===== src/rtl/layered_objects_mux.sv =====
// N-layer priority pixel compositor with a 2-stage pipeline and per-frame collision capture.
// Optional feature: define LAYERS_COLLISION_EN to build the collision accumulator and strobe.
module layered_objects_mux #(
  parameter int               N_LAYERS    = 6,
  parameter int               RGB_W       = 8,
  parameter logic [RGB_W-1:0] TRANSPARENT = 8'hFF
) (
  input  logic                          clk,
  input  logic                          reset,
  input  logic                          start_of_frame,
  input  logic                          pix_valid,
  input  logic [N_LAYERS-1:0]           layer_mask_in,
  input  logic [N_LAYERS-1:0]           draw_req,
  input  logic [N_LAYERS*RGB_W-1:0]     layer_rgb,
  input  logic [RGB_W-1:0]              bg_rgb,
  output logic [7:0]                    red_out,
  output logic [7:0]                    green_out,
  output logic [7:0]                    blue_out,
  output logic                          pix_valid_out,
  output logic [$clog2(N_LAYERS)-1:0]   winner_idx,
  output logic                          winner_bg,
  output logic [N_LAYERS-1:0]           collision,
  output logic                          collision_stb
);

  localparam int IDX_W = $clog2(N_LAYERS);

  logic [N_LAYERS-1:0] r_act_mask;
  logic [N_LAYERS-1:0] w_draw;
  logic [RGB_W-1:0]    w_sel;
  logic [IDX_W-1:0]    w_win_idx;
  logic                w_win_bg;

  logic [RGB_W-1:0]    r_s1_color;
  logic [IDX_W-1:0]    r_s1_idx;
  logic                r_s1_bg;
  logic                r_s1_valid;

  logic [7:0]          w_exp_r;
  logic [7:0]          w_exp_g;
  logic [7:0]          w_exp_b;

  // The mask only changes at frame boundaries; the sof pixel still sees the old mask.
  always_ff @(posedge clk) begin
    if (reset) begin
      r_act_mask <= '1;
    end else if (start_of_frame) begin
      r_act_mask <= layer_mask_in;
    end
  end

  for (genvar gi = 0; gi < N_LAYERS; gi++) begin : g_draw
    assign w_draw[gi] = draw_req[gi] & r_act_mask[gi] &
                        (layer_rgb[gi*RGB_W +: RGB_W] != TRANSPARENT);
  end

  // Scan from the lowest priority upward so the lowest drawing index is the last write.
  always_comb begin
    w_sel     = bg_rgb;
    w_win_idx = '0;
    w_win_bg  = 1'b1;
    for (int i = N_LAYERS - 1; i >= 0; i--) begin
      if (w_draw[i]) begin
        w_sel     = layer_rgb[i*RGB_W +: RGB_W];
        w_win_idx = IDX_W'(i);
        w_win_bg  = 1'b0;
      end
    end
  end

  always_ff @(posedge clk) begin
    if (reset) begin
      r_s1_color <= '0;
      r_s1_idx   <= '0;
      r_s1_bg    <= 1'b0;
      r_s1_valid <= 1'b0;
    end else begin
      r_s1_color <= w_sel;
      r_s1_idx   <= w_win_idx;
      r_s1_bg    <= w_win_bg;
      r_s1_valid <= pix_valid;
    end
  end

  if (RGB_W == 8) begin : g_exp8
    // RRRGGGBB replicated up to 8 bits per channel so full scale maps to FF.
    assign w_exp_r = {r_s1_color[7:5], r_s1_color[7:5], r_s1_color[7:6]};
    assign w_exp_g = {r_s1_color[4:2], r_s1_color[4:2], r_s1_color[4:3]};
    assign w_exp_b = {4{r_s1_color[1:0]}};
  end else begin : g_exp24
    assign w_exp_r = r_s1_color[23:16];
    assign w_exp_g = r_s1_color[15:8];
    assign w_exp_b = r_s1_color[7:0];
  end

  always_ff @(posedge clk) begin
    if (reset) begin
      red_out       <= '0;
      green_out     <= '0;
      blue_out      <= '0;
      pix_valid_out <= 1'b0;
      winner_idx    <= '0;
      winner_bg     <= 1'b0;
    end else begin
      red_out       <= r_s1_valid ? w_exp_r : 8'h00;
      green_out     <= r_s1_valid ? w_exp_g : 8'h00;
      blue_out      <= r_s1_valid ? w_exp_b : 8'h00;
      pix_valid_out <= r_s1_valid;
      winner_idx    <= r_s1_idx;
      winner_bg     <= r_s1_bg;
    end
  end

`ifdef LAYERS_COLLISION_EN
  logic [N_LAYERS-1:0] w_hits;
  logic [N_LAYERS-1:0] r_coll_acc;
  logic [N_LAYERS-1:0] r_collision;
  logic                r_coll_stb;

  // x & (x-1) is nonzero exactly when two or more layers draw.
  assign w_hits = (pix_valid && ((w_draw & (w_draw - N_LAYERS'(1))) != '0)) ? w_draw : '0;

  always_ff @(posedge clk) begin
    if (reset) begin
      r_coll_acc  <= '0;
      r_collision <= '0;
      r_coll_stb  <= 1'b0;
    end else begin
      r_coll_stb <= start_of_frame;
      if (start_of_frame) begin
        r_collision <= r_coll_acc | w_hits;
        r_coll_acc  <= '0;
      end else begin
        r_coll_acc  <= r_coll_acc | w_hits;
      end
    end
  end

  assign collision     = r_collision;
  assign collision_stb = r_coll_stb;
`else
  assign collision     = '0;
  assign collision_stb = 1'b0;
`endif

endmodule

===== config.mk =====
export PLATFORM = ihp-sg13g2
export DESIGN_NAME = layered_objects_mux
export DESIGN_NICKNAME = d
export VERILOG_FILES = /design/src/rtl/layered_objects_mux.sv
export SDC_FILE = /design/constraint.sdc
export NUM_CORES = 1
export LEC_CHECK = 0
export BUFFER_PORTS_ARGS = -buffer_cell sg13g2_buf_1
export CAP_MARGIN = 5
export CORE_MARGIN = 17
export CORE_UTILIZATION = 31
export CTS_CLUSTER_DIAMETER = 200
export DETAILED_ROUTE_END_ITERATION = 12
export REMOVE_ABC_BUFFERS = 1
export SKIP_CTS_REPAIR_TIMING = 1
export SYNTH_ARGS = -nofsm -noshare
export SYNTH_HDL_FRONTEND = slang
export SYNTH_SLANG_ARGS = --single-unit

===== constraint.sdc =====
create_clock -name clk -period 1.54 [get_ports clk]
set_clock_uncertainty 0.2 [all_clocks]
set_input_delay 0.077 -clock clk [delete_from_list [all_inputs] [get_ports clk]]
set_output_delay 0.077 -clock clk [all_outputs]
set_load 0.05 [all_outputs]

; ---- Word-level counts from Yosys, hierarchy flattened
; Cells that the tools add are included.
[totals]
rom_bits = 0
memories = 0
out_inout_bits = 36
word_cells = 49
register_bits = 48
latchBits = 0
ram_bits = 0
in_bits = 72
[op_classes]
n_addsub = 0
n_bitwise = 13
magnitude_cmp = 0
n_shift = 0
eq_ne = 6
n_mux = 12
reduce_logical = 5
n_mul = 0
n_div = 0
[ops]
columns = op, n
row1 = $mux 8, 6
row2 = $ne 8x8->1 const B, 6
row3 = $and 1x1->1, 12
row4 = $mux 3, 2
row5 = $reduce_or 6->1, 1
row6 = $reduce_or 5->1, 1
row7 = $mux 2, 2
row8 = $reduce_or 2->1, 2
row9 = $reduce_or 3->1, 1
row10 = $mux 1, 2
row11 = $not 1->1, 1

; ---- Logic depth before layout (Yosys ltp)
; Gate-level depths: netlist (run 1).
[logic_depth]
ltp_word = 8
ltp_mapped = 7
mapped_depth_nobuf = 5

; ---- Worst setup path before layout (run 1)
; Ideal clock, no wire load.
[synth_timing]
path_kind = input to register
startpoint = input layer_rgb[5]
endpoint = register r_s1_color[7]
arrival_ns = 0.801
setup_slack_ns = 0.400
setup_time_ns = 0.139
required_ns = 1.201
stages = 6
path_buffers = 1
path_cell_list = and4_1 -> a21oi_2 -> buf_8 -> a221oi_1 -> and2_1 -> a221oi_1
[synth_between]
elab_chain_cells = 3
[synth_rtl]
columns = item, line_no
row1 = start: declaration, 14  ; input logic [N_LAYERS*RGB_W-1:0] layer_rgb,
row2 = $ne 8x8->1, 54  ; (layer_rgb[gi*RGB_W +: RGB_W] != TRANSPARENT);
row3 = $and 1x1->1, 53  ; assign w_draw[gi] = draw_req[gi] & r_act_mask[gi] &
row4 = $mux 8, 63  ; if (w_draw[i]) begin
row5 = end signal: assignment, 78  ; r_s1_color <= w_sel;
row6 = end: declaration, 34  ; logic [RGB_W-1:0] r_s1_color;
; Every way passes these cells.
; A chain may end at the register's enable or synchronous reset.

; ---- Worst setup path after layout (run 1)
[layout_timing]
startpoint = input layer_rgb[21]
endpoint = register r_s1_color[4]
[layout_between]
elab_chain_cells = 5
[layout_rtl]
columns = item, line_no
row1 = $ne 8x8->1, 54
row2 = $and 1x1->1, 53
row3 = $mux 8 (3 in series), 63
; Every way passes these cells.

==> flow_summary.ini, run 1 <==
[global_route]
grt_overflow = 0
grt_pass1_wl_um = 12600
first_global_vias = 1901
grt_max_degree = 9
grt_usage_pct = 6.03
antenna_found_initial = 0

[run]
max_cap_viol_count = 0

[outcome]
outcome = finished with violations
violations = hold timing

[layout]
antenna_cells = 0
mostFrequentLayoutCell = buf_1
area_delta_synth_final_pct = 51.1
post_route_cells_drive_above_1_share_pct = 3.80
final_area_um2 = 5170
final_cell_mix = buf_1, dlygate4sd3_1, dfrbpq_1, tiehi, o21ai_1
utilization_pct = 48.4
fin_nets = 469

[clock_tree]
insertion_delay_ps = 220
cts_buffers = 9
htreeDepth = 3
root_buffer = buf_4
clk_pin_slew_ps = 40
cts_num_sinks = 32
cts_buffer_depth = 2
tritoncts = done

[die]
coreArea_um2 = 10700
num_io_pins = 108
taps = 0
num_rows = 27
die_area_um2 = 19300
die_w_um = 139
die_y_um = 139
start_util_pct = 32.0

[setup_path]
crit_path_max_incr_delay_ps = 350
crit_path_end_kind = flop
crit_fanout = 7
path_cells = dlygate4sd3_1 -> buf_1 -> and4_1 -> a21oi_2 -> buf_1 -> a221oi_1 -> and2_1 -> a221oi_1
critPathKind = in2reg
worstPathArrival_ps = 1360
cp_slowest_cell = dlygate4sd3_1
cp-start-kind = primary input
crit_required_ps = 1420

[detailed_routing]
ant_nets = 0
via_per_inst = 5.44
dr_wl_metal3_um = 3810
highest_layer = Metal5
drt_pass1_iterations = 5
via_count = 2148
wirelength_um = 9610
dr.first_iter.drc_count = 242
wirelength_metal2_um = 5230
dr_wl_metal4_um = 526
wl_per_cell_um = 24.3
drc = 0

[sta]
drv_fanout = 0
hold_slack_ps = -10.1
timing.fmax_ghz = 0.673
worstMarginPinSlew_ps = 301
fin_ws_ps = 55.1
fin_crit_ps = 1480
slew_viol_final = 0
hold_viol = 4
fin_crit_sh_pct = 96.4
maxSlewHeadroom_pct = 88.0
setup_viol = 0
tns_ps = 0

[synthesis]
synth_area_leaders = dfrbpq_1, o21ai_1, a221oi_1
synth-seq-cells = 32
syn_area_per_cell_um2 = 15.6
synth_warnings = 1
synth.distinct_cells = 25
synth_area_um2 = 3420
synth_seq_area_share_pct = 45.9
yosysTopAreaCellShare_pct = 45.9
yosys.area.top_type = dfrbpq_1
syn_inst = 219

[place]
io_buffers = 100
gp_congestion = 0.574
dp_hpwl_um = 7470
dp_slack_ps = 132
post_dp_cell_area_um2 = 4270

[hold_path]
hp-class = in2reg

[pwr]
leakage_nw = 377
ir_drop_uv = 3180
powerDensity_nw_per_um2 = 374
-- per-stage QoR --
step | std cells | total power (W)
5_1_grt | 395 | 0.00202
6_report | 395 | 0.00193
3_5_place_dp | 339 | 0.00146
2_1_floorplan | 224 | 0.00135
4_1_cts | 348 | 0.00187
3_3_place_gp | 339 | 0.00146
-- path summary, 6_finish.rpt --
kind	start	to	slack, ps	depth (start not counted)
hold reg to reg	r_s1_bg	winner_bg	60	1
setup / recovery	layer_rgb[21]	r_s1_color[4]	60	8
hold / removal	layer_rgb[19]	r_s1_color[3]	-10	3
setup reg to reg	r_act_mask[0]	r_s1_color[4]	110	7
-- cell families (layout without fill, tap and decap cells) --
logic type | Yosys count | in the layout | synth area share [%]
other cells | 2 | 39 | 0.425
simple gates | 72 | 72 | 19.5
compound gates | 66 | 66 | 22.1
mux | 6 | 6 | 3.18
flops | 32 | 32 | 45.9
buf+inv | 41 | 180 | 8.92
-- cell type report --
cell class	instances	area (µm²)
Sequential cell	32	1570
Inverter	9	49.0
Multi-Input combinational cell	144	1530
Timing Repair Buffer	162	1600
Tie cell	39	283
Clock buffer	9	131
Fill cell	631	5510
-- state kept, by name (all words and copies together), names as in the netlist --
name and flops:
r_s1_color 8, winner_bg 1, pix_valid_out 1, winner_idx 3, r_act_mask 6, green_out 3, red_out 3, r_s1_valid 1
r_s1_bg 1, r_s1_idx 3, blue_out 2
-- synthesized netlist by cell type --
| cell type | number |
|---|---|
| a221oi_1 | 16 |
| and4_1 | 6 |
| nand2_2 | 2 |
| buf_2 | 4 |
| nor2_1 | 9 |
| a21oi_2 | 3 |
| buf_1 | 27 |
| or2_1 | 6 |
| a22oi_1 | 8 |
| and2_1 | 20 |
| mux2_1 | 6 |
| nand4_1 | 6 |
| nor3_1 | 1 |
| buf_8 | 1 |
| dfrbpq_1 | 32 |
| tiehi | 1 |
| tielo | 1 |
| nand2_1 | 12 |
| nor2b_1 | 7 |
| o21ai_1 | 27 |
| nand3b_1 | 1 |
| nand2b_1 | 2 |
| a21oi_1 | 1 |
| a21o_1 | 11 |
| inv_1 | 9 |
-- critical path: cells and delay by family --
| family | cells | cell delay, ps |
|---|---|---|
| AOI/OAI and AO/OA | 3 | 400 |
| buffers and inverters | 3 | 570 |
| and+or+nand+nor | 2 | 310 |
-- power breakdown --
| part | internal [W] | switching (W) | total, W |
|---|---|---|---|
| clock | 0.000213 | 0.000190 | 0.000403 |
| sequential | 0.00116 | 0.00000927 | 0.00117 |
| combinational | 0.000167 | 0.000193 | 0.000360 |
-- routing by layer --
metal   GRT usage, %  vias up
Metal3          9.15       78
Metal1             -     1103
Metal2          15.6      960
Metal5             0        -
Metal4         0.144        7
No activity file was read; power rests on OpenSTA's default activity.
==> run 2, diff against run 1 <==
--- a/config.mk
+++ b/config.mk
@@ -6,7 +6,6 @@
 export NUM_CORES = 1
 export LEC_CHECK = 0
 export BUFFER_PORTS_ARGS = -buffer_cell sg13g2_buf_1
-export CAP_MARGIN = 5
 export CORE_MARGIN = 17
 export CORE_UTILIZATION = 31
 export CTS_CLUSTER_DIAMETER = 200
==> constraint.sdc (replaced) <==
create_clock -name clk -period 1.4 [get_ports clk]
set_clock_uncertainty 0.2 [all_clocks]
set_input_delay 0.07 -clock clk [delete_from_list [all_inputs] [get_ports clk]]
set_output_delay 0.07 -clock clk [all_outputs]
set_load 0.05 [all_outputs]
==> run 2 against run 1 <==
The run still ends with hold timing unresolved. Non-clock buffer count shrank 5. Die area is the same. Routed wire length shrank 6.0%. Critical path depth shrank 1. First-iteration DRC count shrank 34%. Global-route usage is essentially flat. Clock-buffer cell count is the same. Worst hold slack lost 12 ps. Critical endpoint is now r_s1_color[1]. Largest cell class is now flip-flops and latches.
==> flow_summary.ini, run 2 (synthesis gave the netlist of run 1 again) <==
[global_route]
antenna_found_initial = 0
first_global_vias = 1921
grt_usage_pct = 6.02
grt_pass1_wl_um = 12700
grt_max_degree = 9
grt_overflow = 0

[layout]
mostFrequentLayoutCell = buf_1
final_cell_mix = buf_1, dlygate4sd3_1, dfrbpq_1, tiehi, o21ai_1
largest_register_ffs = 8
antenna_cells = 0
final_cells = 390
regMostFlops = r_s1_color
fillers = 649
final_area_um2 = 5060
utilization_pct = 47.4
post_route_cells_drive_above_1_share_pct = 4.62
fin_nets = 464
top_regs = r_s1_color x8, r_act_mask x6
area_delta_synth_final_pct = 48.1

[pwr]
p_int_w = 0.00169
swShare_pct = 19.7
p_switching_w = 0.000413
ir_drop_uv = 5220
leakage_nw = 377
total_power_w = 0.00210
pwr-share-seq_pct = 61.3
pwr-share-comb_pct = 18.3
powerDensity_nw_per_um2 = 415
pwr-share-clk_pct = 20.4

[sta]
fin_crit_ps = 1270
tns_ps = 0
hold_viol = 6
setup_viol = 0
slew_viol_final = 0
drv_fanout = 0
worstMarginPinSlew_ps = 225
fin_crit_sh_pct = 91.0
rsz0062_at_grt = no
maxSlewHeadroom_pct = 91.0
hold_slack_ps = -22.2
timing.fmax_ghz = 0.785

[place]
post_dp_cell_area_um2 = 4290
gp_congestion = 0.560
io_buffers = 100
dp_cells = 342
dp_hpwl_um = 7340

[clock_tree]
insertion_delay_ps = 220
cts_num_sinks = 32
htreeDepth = 3
cts_buffers = 9
tritoncts = done
root_buffer = buf_4
cts_buffer_depth = 2
clk_pin_slew_ps = 40

[hold_path]
hp-class = in2reg

[setup_path]
worstPathArrival_ps = 1140
cp-start-kind = flop
path_cells = and2_1 -> o21ai_1 -> buf_1 -> buf_1 -> a22oi_1 -> o21ai_1 -> a221oi_1
crit_required_ps = 1270
crit_fanout = 6
crit_path_end_kind = flop
cp_slowest_cell = dfrbpq_1
critPathKind = reg2reg
crit_path_max_incr_delay_ps = 190

[detailed_routing]
dr.first_iter.drc_count = 159
drc = 0
drt_pass1_iterations = 4
wl_per_cell_um = 23.2
via_per_inst = 5.19
ant_nets = 0
via_count = 2023
wirelength_um = 9030

[die]
num_io_pins = 108
coreArea_um2 = 10700
taps = 0
start_util_pct = 32.0
die_area_um2 = 19300
num_rows = 27
die_w_um = 139
die_y_um = 139

[outcome]
violations = hold timing
outcome = finished with violations

[run]
max_cap_viol_count = 0
run 2: area by class of cell:
type,instances,area (µm²),share of cell area [%]
inverters,9,49.0,0.968
clock buffers,9,131,2.58
tie cells,39,283,5.59
repair buffers,157,1500,29.6
multi-input cells,144,1530,30.3
flip-flops and latches,32,1570,31.0
run 2: worst paths after layout:
path | start | endpoint | slack (ps) | depth (start not counted)
worst min register to register | r_s1_color[7] | red_out[4] | 60 | 1
worst min-delay path | layer_rgb[18] | r_s1_color[2] | -20 | 3
worst max-delay path | r_act_mask[4] | r_s1_color[1] | 130 | 7
worst max register to register | r_act_mask[4] | r_s1_color[1] | 130 | 7
run 2: layer usage:
layer / routed length [µm] / part of all wire, % / GRT usage [%] / vias up
Metal1: - / - / - / 1090
Metal4: 511 / 5.7 / 0.385 / 0
Metal5: 0 / 0 / 0 / -
Metal3: 3640 / 40 / 9.32 / 73
Metal2: 4890 / 54 / 15.1 / 860
run 2: power by group through the flow:
stage	Clock, W	Combinational, W	Sequential [W]
floorplan	0	0.000157	0.00133
global placement	0	0.000307	0.00130
detailed placement	0	0.000310	0.00130
CTS	0.000445	0.000311	0.00129
global route	0.000484	0.000422	0.00129
finish	0.000428	0.000384	0.00129
run 2: stage by stage:
step	worst slack, ps	hold slack (ps)
global route	30.4	0.150
floorplan	176	-77.2
finish	126	-22.2
detailed placement	46.1	22.4
global placement	45.2	23.5
CTS	110	-211
run 2: worst max-delay path: cells and delay by family (launching register included):
kind            cells  cell delay (ps)
buf+inv             2              240
compound gates      4              390
simple gates        1              100
flops               1              190
==> run 3, diff against run 2 <==
--- a/config.mk
+++ b/config.mk
@@ -5,6 +5,7 @@
 export SDC_FILE = /design/constraint.sdc
 export NUM_CORES = 1
 export LEC_CHECK = 0
+export ABC_AREA = 1
 export BUFFER_PORTS_ARGS = -buffer_cell sg13g2_buf_1
 export CORE_MARGIN = 17
 export CORE_UTILIZATION = 31
==> run 3 against run 2 <==
The run still ends with hold timing unresolved. Power up 2.0%. Clock power about the same. Register-to-register slack about the same. Routed wire length grew 0.41%. Sequential share of layout area is 1.9 points lower. Die area is 9.3% higher. Global-route usage fell by 0.40 points. Area after synthesis increased by 12%. Worst hold slack got worse by 1.5 ps.
==> flow_summary.ini, run 3 <==
[outcome]
outcome = finished with violations
violations = hold timing

[setup_path]
critPathKind = in2reg
reg2reg_slack_ps = 130
cp-start-kind = primary input
crit_path_end_kind = flop
crit_required_ps = 1290
path_cells = buf_1 -> dlygate4sd3_1 -> inv_1 -> nor4_2 -> a21oi_2 -> buf_1 -> a21oi_1 -> nand2_2 -> nand2_2 -> a21oi_2
crit_path_max_incr_delay_ps = 360
cp_slowest_cell = dlygate4sd3_1
timing.rr.start = r_act_mask[4]
worst-r2r-cell-count = 11
crit_fanout = 8
reg2reg_to = r_s1_color[7]
worstPathArrival_ps = 1260

[layout]
top_regs = r_s1_color x8, r_act_mask x6
regMostFlops = r_s1_color
fillers = 760
largest_register_ffs = 8
area_delta_synth_final_pct = 40.3
antenna_cells = 0
mostFrequentLayoutCell = buf_1
register_area_um2 = 1570
fin_nets = 520
final_cells = 446
final_cell_mix = buf_1, nand2_1, inv_1, dlygate4sd3_1
post_route_cells_drive_above_1_share_pct = 14.3
multi_input_comb_area_um2 = 1740

[hold_path]
hold_depth = 4
hp-class = in2reg
min_from = reset
min_to = r_s1_idx[1]

[run]
max_cap_viol_count = 0

[place]
io_buffers = 100
gp_congestion = 0.519
dp_cells = 404
dp_hpwl_um = 7600

[synthesis]
synth-seq-cells = 32
yosys.area.top_type = dfrbpq_1
synth_xor_area_share_pct = 0
synth.most_common_cell = nand2_1
synth_compound_area_share_pct = 14.4
synth_flop_cell = dfrbpq_1
yosysTopAreaCellShare_pct = 40.8
synth_area_leaders = dfrbpq_1, nand2_1, a21oi_1
synth_simple_gate_area_share_pct = 31.0
synth_warnings = 1
syn_inst = 280
synth_comb_area_leader = simple AND/OR/NAND/NOR gates
synthMuxAreaShare_pct = 0
synth.distinct_cells = 26
synth_seq_area_share_pct = 40.8
synth_common_cells = nand2_1, inv_1, dfrbpq_1
syn_area_per_cell_um2 = 13.7
synth_area_um2 = 3840

[global_route]
grt_usage_pct = 5.62
grt_max_degree = 9
first_global_vias = 2060
grt_pass1_wl_um = 13100
grt_overflow = 0
antenna_found_initial = 0

[pwr]
leakage_nw = 420
powerDensity_nw_per_um2 = 397
ir_drop_uv = 4590
total_power_w = 0.00214

[detailed_routing]
drc = 0
wl_per_cell_um = 20.3
via_count = 2112
via_per_inst = 4.74
wirelength_um = 9070
ant_nets = 0
drt_pass1_iterations = 4
dr.first_iter.drc_count = 76

[die]
die_w_um = 145
die_y_um = 145
num_io_pins = 108
taps = 0
coreArea_um2 = 11700
start_util_pct = 32.7
num_rows = 28
die_area_um2 = 21100

[sta]
hold_viol = 4
drv_fanout = 0
timing.fmax_ghz = 0.735
maxSlewHeadroom_pct = 90.8
slew_viol_final = 0
fin_crit_sh_pct = 97.2
fin_crit_ps = 1360
hold_slack_ps = -23.7
worstMarginPinSlew_ps = 229
setup_viol = 0

[clock_tree]
cts_buffer_depth = 2
root_buffer = buf_4
clk_pin_slew_ps = 40
insertion_delay_ps = 210
tritoncts = done
cts_buffers = 9
cts_num_sinks = 32
htreeDepth = 3
-- run 3: cell count changes in the layout (fill, tap and decap cells not counted), moves of 20 or more --
cell / change
a21oi_1: +29
and2_1: -20
inv_1: +25
nand2_1: +27
nand2_2: +21
o21ai_1: -20
-- run 3: cell type report --
cell class                 count  area share [%]
clock buffer                   9            2.42
inverter                      42            4.78
sequential                    32            29.1
timing repair buffer         149            26.1
tie                           39            5.25
multi-input combinational    175            32.4
-- run 3: cells by family (layout without fill, tap and decap cells) --
group / Yosys count / in the layout
AOI/OAI and AO/OA: 52 / 52
buffers and inverters: 71 / 200
DFF: 32 / 32
other: 2 / 39
and+or+nand+nor: 123 / 123
-- run 3: report_power, final --
| group | total [W] | switching [W] | internal, W |
|---|---|---|---|
| logic | 0.000422 | 0.000238 | 0.000183 |
| registers | 0.00129 | 0.00000969 | 0.00128 |
| clock network | 0.000430 | 0.000196 | 0.000234 |
-- run 3: per-stage QoR --
step / worst slack, ps / setup TNS [ps] / hold WS, ps / area [µm²] / util (%)
3_5_place_dp: 84.0 / 0 / 20.0 / 4710 / 40.2
3_3_place_gp: 116 / 0 / 17.7 / 4710 / 40.2
5_1_grt: -9.25 / -13.4 / 0.360 / 5390 / 45.9
4_1_cts: 114 / 0 / -212 / 4840 / 41.3
2_1_floorplan: 274 / 0 / -80.1 / 3850 / -
6_report: 38.6 / 0 / -23.7 / 5390 / 45.9
-- run 3: routing by layer --
layer   GRT usage, %  routed length [µm]  part of all wire [%]  vias to the layer above
Metal5             0                   0                     0                        -
Metal3          8.48                3810                    42                       26
Metal1             -                   -                     -                     1195
Metal2          14.8                5150                    57                      891
Metal4             0                 107                   1.2                        0
-- run 3: worst max path at each step --
stage	from	endpoint	slack [ps]
global placement	layer_rgb[30]	r_s1_color[2]	120
global route	layer_rgb[9]	r_s1_color[0]	-9
finish	layer_rgb[9]	r_s1_color[0]	40
CTS	r_act_mask[4]	r_s1_color[7]	110
floorplan	r_act_mask[4]	r_s1_color[0]	270
detailed placement	layer_rgb[30]	r_s1_color[1]	80
-- run 3: worst max-delay path, delay by kind of cell --
kind | cells | cell delay [ps]
buffers and inverters | 4 | 620
AOI/OAI and AO/OA | 3 | 270
and+or+nand+nor | 3 | 280
